**src/rtl/param_frame_tx_pkg.sv**
```systemverilog
// param_frame_tx_pkg: frame layout and FSM encoding shared by the transmit and capture sides of the parameter link
// Exports NWORDS, the SLOT_* word positions (the single definition of the frame order) and the ST_* state codes.
package param_frame_tx_pkg;
  localparam int NWORDS = 6;
  localparam logic [2:0] SLOT_AMP1   = 3'd0;
  localparam logic [2:0] SLOT_AMP2   = 3'd1;
  localparam logic [2:0] SLOT_PHASE1 = 3'd2;
  localparam logic [2:0] SLOT_PHASE2 = 3'd3;
  localparam logic [2:0] SLOT_FRE1   = 3'd4;
  localparam logic [2:0] SLOT_FRE2   = 3'd5;
  localparam logic [1:0] ST_IDLE     = 2'd0;
  localparam logic [1:0] ST_SEND     = 2'd1;
  localparam logic [1:0] ST_GAP_WAIT = 2'd2;
  localparam logic [1:0] ST_FINISH   = 2'd3;
endpackage

```
**src/rtl/param_frame_tx_if.sv**
```systemverilog
// param_frame_tx_if: request, payload and paced word stream of the parameter frame transmitter
// master drives en/start/payload/out_ready and observes data_out/po_flag/idx/busy/done; slave is the transmitter.
interface param_frame_tx_if #(parameter int DW = 16);
  logic en, start, out_ready;
  logic [DW-1:0] amp1, amp2, phase1, phase2, fre1, fre2;
  logic [DW-1:0] data_out;
  logic po_flag, busy, done;
  logic [2:0] idx;
  modport master (
    output en, start, out_ready, amp1, amp2, phase1, phase2, fre1, fre2,
    input data_out, po_flag, idx, busy, done
  );
  modport slave (
    input en, start, out_ready, amp1, amp2, phase1, phase2, fre1, fre2,
    output data_out, po_flag, idx, busy, done
  );
endinterface

```
**src/rtl/param_frame_tx_gap_timer.sv**
```systemverilog
// gap_timer: loadable down-counter that times the idle gap between frame words
// clk/rst_n: clock, async active-low reset; clr: sync clear; load/load_val: start a count; expired: count is zero.
module gap_timer #(parameter int W = 8) (
  input  logic         clk,
  input  logic         rst_n,
  input  logic         clr,
  input  logic         load,
  input  logic [W-1:0] load_val,
  output logic         expired
);
  logic [W-1:0] cnt;
  assign expired = cnt == '0;
  always_ff @(posedge clk or negedge rst_n)
    if (!rst_n) cnt <= '0;
    else cnt <= clr ? '0 : load ? load_val : expired ? cnt : cnt - 1'b1;
endmodule

```
**src/rtl/param_frame_tx.sv**
```systemverilog
// param_frame_tx: snapshots the six-word parameter frame on start and emits it as a paced, back-pressured word stream
// clk/rst_n: clock, async active-low reset; bus (slave): en, start, payload and out_ready in;
// data_out/idx/po_flag word strobe, busy while a frame is in progress, done pulse after the sixth word.
module param_frame_tx import param_frame_tx_pkg::*; #(
  parameter int DW  = 16,
  parameter int GAP = 0
) (
  input logic clk,
  input logic rst_n,
  param_frame_tx_if.slave bus
);
  logic [1:0] state;
  logic [2:0] ptr;
  logic [DW-1:0] shadow [NWORDS];
  logic accept, emit, last, gap_expired;
  assign accept = bus.en && bus.start && state == ST_IDLE;
  assign emit = bus.en && bus.out_ready && state == ST_SEND;
  assign last = ptr == SLOT_FRE2;
  // The timer is loaded with GAP-1 so that GAP_WAIT lasts exactly GAP cycles including the expiring one.
  gap_timer #(.W(8)) u_gap (
    .clk(clk),
    .rst_n(rst_n),
    .clr(!bus.en),
    .load(emit && !last && GAP > 0),
    .load_val(8'(GAP > 0 ? GAP - 1 : 0)),
    .expired(gap_expired)
  );
  always_ff @(posedge clk or negedge rst_n)
    if (!rst_n) begin
      state <= ST_IDLE;
      ptr <= '0;
      shadow <= '{default: '0};
      bus.data_out <= '0;
      bus.idx <= '0;
      bus.po_flag <= 1'b0;
      bus.busy <= 1'b0;
      bus.done <= 1'b0;
    end else if (!bus.en) begin
      state <= ST_IDLE;
      ptr <= '0;
      bus.data_out <= '0;
      bus.idx <= '0;
      bus.po_flag <= 1'b0;
      bus.busy <= 1'b0;
      bus.done <= 1'b0;
    end else begin
      bus.po_flag <= emit;
      bus.done <= state == ST_FINISH;
      // busy spans through the done cycle; a start accepted during done keeps it high.
      bus.busy <= accept ? 1'b1 : bus.done ? 1'b0 : bus.busy;
      if (accept) begin
        shadow[SLOT_AMP1] <= bus.amp1;
        shadow[SLOT_AMP2] <= bus.amp2;
        shadow[SLOT_PHASE1] <= bus.phase1;
        shadow[SLOT_PHASE2] <= bus.phase2;
        shadow[SLOT_FRE1] <= bus.fre1;
        shadow[SLOT_FRE2] <= bus.fre2;
        ptr <= '0;
      end
      if (emit) begin
        bus.data_out <= shadow[ptr];
        bus.idx <= ptr;
        if (!last) ptr <= ptr + 3'd1;
      end
      state <= accept ? ST_SEND :
               emit ? (last ? ST_FINISH : GAP > 0 ? ST_GAP_WAIT : ST_SEND) :
               (state == ST_GAP_WAIT && gap_expired) ? ST_SEND :
               state == ST_FINISH ? ST_IDLE : state;
    end
endmodule

```
**src/flat_wrapper.sv**
```systemverilog
// flat-port wrapper written by rule: the top's interface ports become plain ports
module param_frame_tx_flat import param_frame_tx_pkg::*;
#(
  parameter int DW  = 16,
  parameter int GAP = 0
)
  (clk, rst_n, bus_en, bus_start, bus_out_ready, bus_amp1, bus_amp2, bus_phase1, bus_phase2, bus_fre1, bus_fre2, bus_data_out, bus_po_flag, bus_idx, bus_busy, bus_done);
  param_frame_tx_if #(.DW(DW)) bus_i ();
  input logic clk;
  input logic rst_n;
  input wire logic [$bits(bus_i.en)-1:0] bus_en;
  input wire logic [$bits(bus_i.start)-1:0] bus_start;
  input wire logic [$bits(bus_i.out_ready)-1:0] bus_out_ready;
  input wire logic [$bits(bus_i.amp1)-1:0] bus_amp1;
  input wire logic [$bits(bus_i.amp2)-1:0] bus_amp2;
  input wire logic [$bits(bus_i.phase1)-1:0] bus_phase1;
  input wire logic [$bits(bus_i.phase2)-1:0] bus_phase2;
  input wire logic [$bits(bus_i.fre1)-1:0] bus_fre1;
  input wire logic [$bits(bus_i.fre2)-1:0] bus_fre2;
  output wire logic [$bits(bus_i.data_out)-1:0] bus_data_out;
  output wire logic [$bits(bus_i.po_flag)-1:0] bus_po_flag;
  output wire logic [$bits(bus_i.idx)-1:0] bus_idx;
  output wire logic [$bits(bus_i.busy)-1:0] bus_busy;
  output wire logic [$bits(bus_i.done)-1:0] bus_done;
  assign bus_i.en = bus_en;
  assign bus_i.start = bus_start;
  assign bus_i.out_ready = bus_out_ready;
  assign bus_i.amp1 = bus_amp1;
  assign bus_i.amp2 = bus_amp2;
  assign bus_i.phase1 = bus_phase1;
  assign bus_i.phase2 = bus_phase2;
  assign bus_i.fre1 = bus_fre1;
  assign bus_i.fre2 = bus_fre2;
  assign bus_data_out = bus_i.data_out;
  assign bus_po_flag = bus_i.po_flag;
  assign bus_idx = bus_i.idx;
  assign bus_busy = bus_i.busy;
  assign bus_done = bus_i.done;
  param_frame_tx #(.DW(DW), .GAP(GAP)) u_core (.clk(clk), .rst_n(rst_n), .bus(bus_i));
endmodule
```
**config.mk**
```make
export PLATFORM = asap7
export DESIGN_NAME = param_frame_tx_flat
export DESIGN_NICKNAME = d
export VERILOG_FILES = /design/src/rtl/param_frame_tx_pkg.sv /design/src/rtl/param_frame_tx_if.sv /design/src/rtl/param_frame_tx_gap_timer.sv /design/src/rtl/param_frame_tx.sv /design/src/flat_wrapper.sv
export SDC_FILE = /design/constraint.sdc
export NUM_CORES = 1
export LEC_CHECK = 0
export ABC_AREA = 0
export BUFFER_PORTS_ARGS = -buffer_cell BUFx4_ASAP7_75t_R
export CAP_MARGIN = 0
export CORE_ASPECT_RATIO = 1.25
export CORE_MARGIN = 2
export CORE_UTILIZATION = 50
export CORNER = TC
export CTS_CLUSTER_SIZE = 28
export DETAILED_ROUTE_END_ITERATION = 8
export PLACE_DENSITY = 0.72
export SLEW_MARGIN = 0
export SYNTH_ARGS = -nofsm -noshare
export SYNTH_HDL_FRONTEND = slang
export SYNTH_HIERARCHICAL = 1
export SYNTH_MINIMUM_KEEP_SIZE = 0
export SYNTH_SLANG_ARGS = --single-unit
```
**constraint.sdc**
```tcl
# times in ps, capacitances in fF
create_clock -name clk -period 520 [get_ports clk]
set_input_delay 78 -clock clk [delete_from_list [all_inputs] [get_ports clk]]
set_output_delay 78 -clock clk [all_outputs]
set_load 1 [all_outputs]
```
==> impl_metrics.env, run 1 <==
export IMPL_worst_slew_pin_slew_ps=366
export IMPL_slew_headroom=-0.143
export IMPL_period_needed_ps=374
export IMPL_design_core_area_um2=191
export IMPL_final_net_count=1014
export IMPL_wl_m2_um=772
export IMPL_path_max_fanout=126
export IMPL_syn_inst=668
export IMPL_final_cell_mix="DFFASRHQNx1 (131), TIEHIx1 (131), BUFx4 (123)"
export IMPL_wl_m3_um=1020
export IMPL_dp_hpwl_um=1510
export IMPL_maxSlewViolCount=47
export IMPL_start_util=0.510
export IMPL_post_place_ws_ps=169
export IMPL_cts_setup_buffers=0
export IMPL_cts_max_level=4
export IMPL_ys_seq_area_frac=0.509
export IMPL_powerDensity_nw_per_um2=6500
export IMPL_yosysWarnings=34
export IMPL_num_vias=6753
export IMPL_fill_cells=1053
export IMPL_portBuffers=122
export IMPL_hp_class="input pin to async pin"
export IMPL_drt_iter0_drc=185
export IMPL_numCtsBuffers=17
export IMPL_syn_avg_cell_area_um2=0.146
export IMPL_max_freq_ghz=2.68
export IMPL_rsz0062_at_grt="false"
export IMPL_drc=0
export IMPL_crit_type="flop to flop"
export IMPL_leakage_nw=86.2
export IMPL_finClkSkew_ps=5.31
export IMPL_place_congestion=0.553
export IMPL_finalHoldViolCount=0
export IMPL_io_pins=123
export IMPL_end_kind="flop"
export IMPL_grt_first_pass_wirelength_um=3340
export IMPL_grt_usage=0.0803
export IMPL_clock_path_buffers=2
export IMPL_maxCapViolCount=0
export IMPL_peakVddDrop_v=0.00246
export IMPL_worstPathRequired_ps=594
export IMPL_vias_per_cell=6.49
export IMPL_final_period_utilization=0.719
export IMPL_die_w_um=16.5
export IMPL_fp_dieH_um=19.6
export IMPL_clock_latency_ps=83
export IMPL_crit_chain="AND2x2 > AND3x1 > BUFx6f > NOR2x1 > AO21x1"
export IMPL_cts_resized=0
export IMPL_async_reset_ff_frac=1.00
export IMPL_crit_slowest_cell="DFFASRHQNx1"
export IMPL_netlist_area_um2=97.5
export IMPL_root_buffer="BUFx4"
export IMPL_failed_checks="max-slew violations"
export IMPL_grt_pass1_vias=6400
export IMPL_cts_sinks=131
export IMPL_maxUsedRoutingLayer="M5"
export IMPL_ys_types=32
export IMPL_synth_seq_cells=131
export IMPL_cts_clk_slew_worst_paths_ps=14
export IMPL_die_area_um2=323
export IMPL_crit_arrival_ps=448
export IMPL_cts_tree="built"
export IMPL_ant_nets=0
export IMPL_overflow=0
export IMPL_wl_per_cell_um=2.04
export IMPL_layout_setup_ws_ps=146
export IMPL_outcome="finished with violations"
export IMPL_drive_gt1_frac=0.316
export IMPL_postCtsHoldBufs=0
export IMPL_tns_ps=0
export IMPL_placementRows=57
export IMPL_startpoint_type="flop"
export IMPL_max_stage_delay_ps=79
export IMPL_grt_max_degree=127
export IMPL_area_growth_pct=23.9
export IMPL_diodes=0
export IMPL_setup_violations=0
export IMPL_first_pass_iters=4
export IMPL_drt_wl_total_um=2130
export IMPL_ys_flop_type="DFFASRHQNx1"
export IMPL_wl_m4_um=218
[synthesized netlist by cell type (2+ instances only)]
library cell  number  area share
AND2x2            34       0.031
AND3x1             9      0.0081
AND4x1            16       0.017
AND4x2             5      0.0060
AO21x1            97       0.087
AO21x2             6      0.0063
AO32x1             2      0.0024
AOI21x1            3      0.0036
BUFx2             19       0.014
BUFx3             12       0.011
BUFx6f            13       0.019
DFFASRHQNx1      131        0.51
INVx1             66       0.030
NAND2x1           76       0.068
NOR2x1            78       0.070
NOR2x2             4      0.0060
OA211x2           35       0.042
OA21x2            25       0.026
OR3x1              7      0.0063
OR3x2             13       0.014
OR4x1              2      0.0021
TIEHIx1            2     0.00090
XOR2x2             4      0.0066
[layout make-up]
class,count,area [µm²],share of cell area
Timing Repair Buffer,129,13.2,0.110
Tap cell,114,3.32,0.0275
Multi-Input combinational cell,420,39.9,0.331
Sequential cell,131,49.7,0.411
Inverter,69,3.21,0.0266
Tie cell,145,6.34,0.0525
Clock inverter,10,0.860,0.00712
Clock buffer,22,4.23,0.0350
[worst max-delay path: cells and delay by family (launching register included)]
kind                   cells  cell delay (ps)
DFF                        1               79
and+or+nand+nor            3              101
buffers and inverters      1               43
AOI/OAI and AO/OA          1               31
[kinds of logic (layout without fill, tap and decap cells)]
family	count (synthesis)	in the layout	share of synthesized area
compound gates	170	170	0.171
xor+xnor	4	4	0.00658
buf+inv	114	230	0.0800
flops	131	131	0.509
other cells	3	145	0.00135
simple gates	246	246	0.232
[per-stage QoR]
stage | cells | hold slack (ps) | utilization | power, mW | area (µm²)
after floorplan | 810 | 55.5 | - | 0.446 | 104
after global placement | 1008 | 58.6 | 0.605 | 0.483 | 116
after detailed placement | 1008 | 58.7 | 0.605 | 0.486 | 116
after CTS | 1040 | 16.5 | 0.632 | 0.787 | 121
after global routing | 1040 | 15.9 | 0.632 | 0.808 | 121
final | 1040 | 19.1 | 0.632 | 0.785 | 121
[metal layers]
metal / vias to the layer above / track usage
M2: 3702 / 0.178
M6: 0 / 0
M3: 432 / 0.156
M4: 85 / 0.0287
M5: 0 / 0.0324
M7: - / 0
M1: 2534 / -
[power breakdown]
part	internal (mW)	leakage (nW)	switching [mW]
registers	0.284	21.6	0.0319
logic	0.0915	57.4	0.0757
clock network	0.175	7.26	0.127
total	0.551	86.2	0.234
[registers in the layout, summed over array words and instances (netlist names)]
| signal | flops |
|---|---|
| u_core/bus.busy | 1 |
| u_core/u_gap/cnt | 8 |
| u_core/bus.idx | 3 |
| u_core/bus.po_flag | 1 |
| u_core/bus.done | 1 |
| u_core/ptr | 3 |
| u_core/bus.data_out | 16 |
| u_core/shadow | 96 |
| u_core/state | 2 |
[final timing paths]
path | startpoint | to | slack, ps | depth (start not counted)
max in group asynchronous | rst_n | u_core/shadow[60] | 328 | 2
setup / recovery | u_core/state[1] | u_core/shadow[19] | 146 | 5
min in group clk | bus_amp2[8] | u_core/shadow[72] | 22 | 2
hold reg to reg | u_core/bus.idx[1] | u_core/bus.idx[1] | 58 | 1
hold / removal | rst_n | u_core/shadow[2] | 19 | 1
setup reg to reg | u_core/state[1] | u_core/shadow[19] | 146 | 5
Note: power is estimated with default switching activity, not from simulation.
==> run 2: changes to the inputs <==
--- a/config.mk
+++ b/config.mk
@@ -5,7 +5,7 @@
 export SDC_FILE = /design/constraint.sdc
 export NUM_CORES = 1
 export LEC_CHECK = 0
-export ABC_AREA = 0
+export ABC_AREA = 1
 export BUFFER_PORTS_ARGS = -buffer_cell BUFx4_ASAP7_75t_R
 export CAP_MARGIN = 0
 export CORE_ASPECT_RATIO = 1.25
@@ -14,7 +14,7 @@
 export CORNER = TC
 export CTS_CLUSTER_SIZE = 28
 export DETAILED_ROUTE_END_ITERATION = 8
-export PLACE_DENSITY = 0.72
+export PLACE_DENSITY = 0.75
 export SLEW_MARGIN = 0
 export SYNTH_ARGS = -nofsm -noshare
 export SYNTH_HDL_FRONTEND = slang
==> constraint.sdc (replaced) <==
# times in ps, capacitances in fF
create_clock -name clk -period 308 [get_ports clk]
set_input_delay 46.2 -clock clk [delete_from_list [all_inputs] [get_ports clk]]
set_output_delay 46.2 -clock clk [all_outputs]
set_load 1 [all_outputs]
==> run 2 against run 1 <==
Compared with the run above: the flow now finishes without violations; cell count increased by 10%; worst hold slack worse by 13 ps; largest power group unchanged; non-clock buffer count up 108.
==> impl_metrics.env, run 2 <==
export IMPL_root_buffer="BUFx4"
export IMPL_wl_m2_um=762
export IMPL_tns_ps=0
export IMPL_numCtsBuffers=17
export IMPL_outcome="finished, final reports clean"
export IMPL_grt_pass1_vias=6960
export IMPL_largest_register="u_core/shadow"
export IMPL_die_w_um=16.6
export IMPL_finalInstanceArea_um2=132
export IMPL_clock_path_buffers=2
export IMPL_yosysWarnings=34
export IMPL_crit_slowest_cell="DFFASRHQNx1"
export IMPL_cts_clk_slew_worst_paths_ps=16
export IMPL_vias_per_cell=6.20
export IMPL_whs_ps=6.05
export IMPL_first_pass_iters=4
export IMPL_io_pins=123
export IMPL_synth_top_area_cell="DFFASRHQNx1"
export IMPL_cts_resized=0
export IMPL_cts_sinks=131
export IMPL_finalNonFillerCells=1147
export IMPL_timing_rr_start="u_core/state[0]"
export IMPL_finalHoldViolCount=0
export IMPL_postCtsHoldBufs=99
export IMPL_wl_per_cell_um=1.97
export IMPL_powerDensity_nw_per_um2=10600
export IMPL_diodes=0
export IMPL_r2r_slack_ps=30
export IMPL_slew_headroom=0.442
export IMPL_clock_latency_ps=84
export IMPL_final_cell_mix="DFFASRHQNx1 (131), TIEHIx1 (131), BUFx4 (123)"
export IMPL_placementRows=57
export IMPL_layout_setup_ws_ps=30.4
export IMPL_synth_seq_cells=131
export IMPL_netlist_area_um2=99.7
export IMPL_syn_avg_cell_area_um2=0.149
export IMPL_final_period_utilization=0.901
export IMPL_ys_top_cells_by_area="DFFASRHQNx1 (50%), AO21x1 (10%), NOR2x1 (9.9%)"
export IMPL_post_dp_cell_area_um2=120
export IMPL_synth_most_common_cell="DFFASRHQNx1"
export IMPL_largestRegisters="u_core/shadow (96), u_core/bus.data_out (16), u_core/u_gap/cnt (8)"
export IMPL_drt_wl_total_um=2260
export IMPL_ys_seq_area_frac=0.498
export IMPL_crit_chain="NAND2x1 > NOR2x1 > BUFx6f > BUFx6f > NOR2x1 > AO21x1"
export IMPL_drt_iter0_drc=167
export IMPL_setup_violations=0
export IMPL_dp_hpwl_um=1690
export IMPL_max_stage_delay_ps=77
export IMPL_worst_slew_pin_slew_ps=179
export IMPL_wl_m3_um=1180
export IMPL_drc=0
export IMPL_period_needed_ps=278
export IMPL_fp_dieH_um=19.8
export IMPL_wl_m4_um=200
export IMPL_seq_area_um2=49.7
export IMPL_grt_first_pass_wirelength_um=3590
export IMPL_final_net_count=1121
export IMPL_startpoint_type="flop"
export IMPL_maxSlewViolCount=0
export IMPL_cts_tree="built"
export IMPL_async_reset_ff_frac=1.00
export IMPL_largest_reg_flops=96
export IMPL_grt_max_degree=50
export IMPL_dp_cells=1016
export IMPL_cts_setup_buffers=0
export IMPL_end_kind="flop"
export IMPL_fill_cells=953
export IMPL_crit_type="flop to flop"
export IMPL_maxCapViolCount=0
export IMPL_finClkSkew_ps=6.10
export IMPL_peakVddDrop_v=0.00371
export IMPL_cts_max_level=4
export IMPL_syn_inst=671
export IMPL_hp_class="input pin to async pin"
export IMPL_ys_types=27
export IMPL_die_area_um2=329
export IMPL_netlist_area_leader_share=0.498
export IMPL_ys_flop_type="DFFASRHQNx1"
export IMPL_portBuffers=122
export IMPL_timing_rr_end="u_core/shadow[58]"
export IMPL_ant_nets=0
export IMPL_drive_gt1_frac=0.318
export IMPL_crit_arrival_ps=342
export IMPL_synth_common_cells="DFFASRHQNx1 (131), AO21x1 (117), NOR2x1 (113), NAND2x1 (65), OAI21x1 (41)"
export IMPL_total_power_mw=1.40
export IMPL_multiInputGateArea_um2=44.4
export IMPL_leakage_nw=93.8
export IMPL_path_max_fanout=39
export IMPL_final_util=0.685
export IMPL_post_place_ws_ps=36.3
export IMPL_start_util=0.517
export IMPL_grt_usage=0.0846
export IMPL_r2r_cells=6
export IMPL_worstPathRequired_ps=372
export IMPL_place_congestion=0.569
export IMPL_design_core_area_um2=193
export IMPL_rsz0062_at_grt="false"
export IMPL_overflow=0
export IMPL_max_freq_ghz=3.60
export IMPL_area_growth_pct=32.4
export IMPL_num_vias=7108
[run 2: changes by cell type in the layout (fill, tap and decap cells not counted), moves of 11 or more]
cell      change
OA21x2       -22
OA211x2      -35
NAND2x1      -11
BUFx2       +102
INVx1        -31
OAI21x1      +41
AOI211x1     +17
AND4x1       -16
NOR2x1       +35
AOI21x1      +36
OR3x2        -13
AO21x1       +20
[run 2: layout make-up]
cell class | instances | area share
clock inverters | 6 | 0.00386
repair buffers | 237 | 0.164
clock buffers | 26 | 0.0348
tie cells | 140 | 0.0464
well taps | 114 | 0.0252
flip-flops and latches | 131 | 0.376
multi-input cells | 453 | 0.336
inverters | 40 | 0.0138
[run 2: per-layer routing]
| metal | part of all wire | global-route usage | vias up |
|---|---|---|---|
| M4 | 0.089 | 0.0276 | 89 |
| M6 | 0 | 0 | 0 |
| M5 | 0.050 | 0.0303 | 0 |
| M7 | 0 | 0 | - |
| M3 | 0.52 | 0.181 | 413 |
| M2 | 0.34 | 0.173 | 3865 |
| M1 | - | - | 2741 |
[run 2: logic make-up after synthesis]
kind of cell    synth area share
compound gates             0.233
xor+xnor                 0.00643
buf+inv                   0.0560
flops                      0.498
other cells              0.00132
simple gates               0.205
[run 2: how the worst max path moves through the flow]
stage                         from                 endpoint  cells after the start
6_report           u_core/state[0]        u_core/shadow[58]                      6
5_1_grt            u_core/state[0]  u_core/bus.data_out[11]                      5
4_1_cts            u_core/state[0]   u_core/bus.data_out[3]                      5
3_5_place_dp       u_core/state[0]   u_core/bus.data_out[1]                      5
3_3_place_gp       u_core/state[1]   u_core/bus.data_out[1]                      6
2_1_floorplan  u_core/u_gap/cnt[0]          u_core/state[1]                      8
[run 2: where the power goes]
| group | switching (mW) | total (mW) | internal [mW] | leakage, nW |
|---|---|---|---|---|
| registers | 0.0638 | 0.554 | 0.490 | 21.6 |
| clock network | 0.201 | 0.508 | 0.307 | 7.22 |
| logic | 0.158 | 0.339 | 0.182 | 65.0 |
[run 2: critical path, delay by kind of cell, from the launching register on]
kind / cells / cell delay [ps]
simple gates: 3 / 66
compound gates: 1 / 19
flops: 1 / 77
buf+inv: 2 / 73
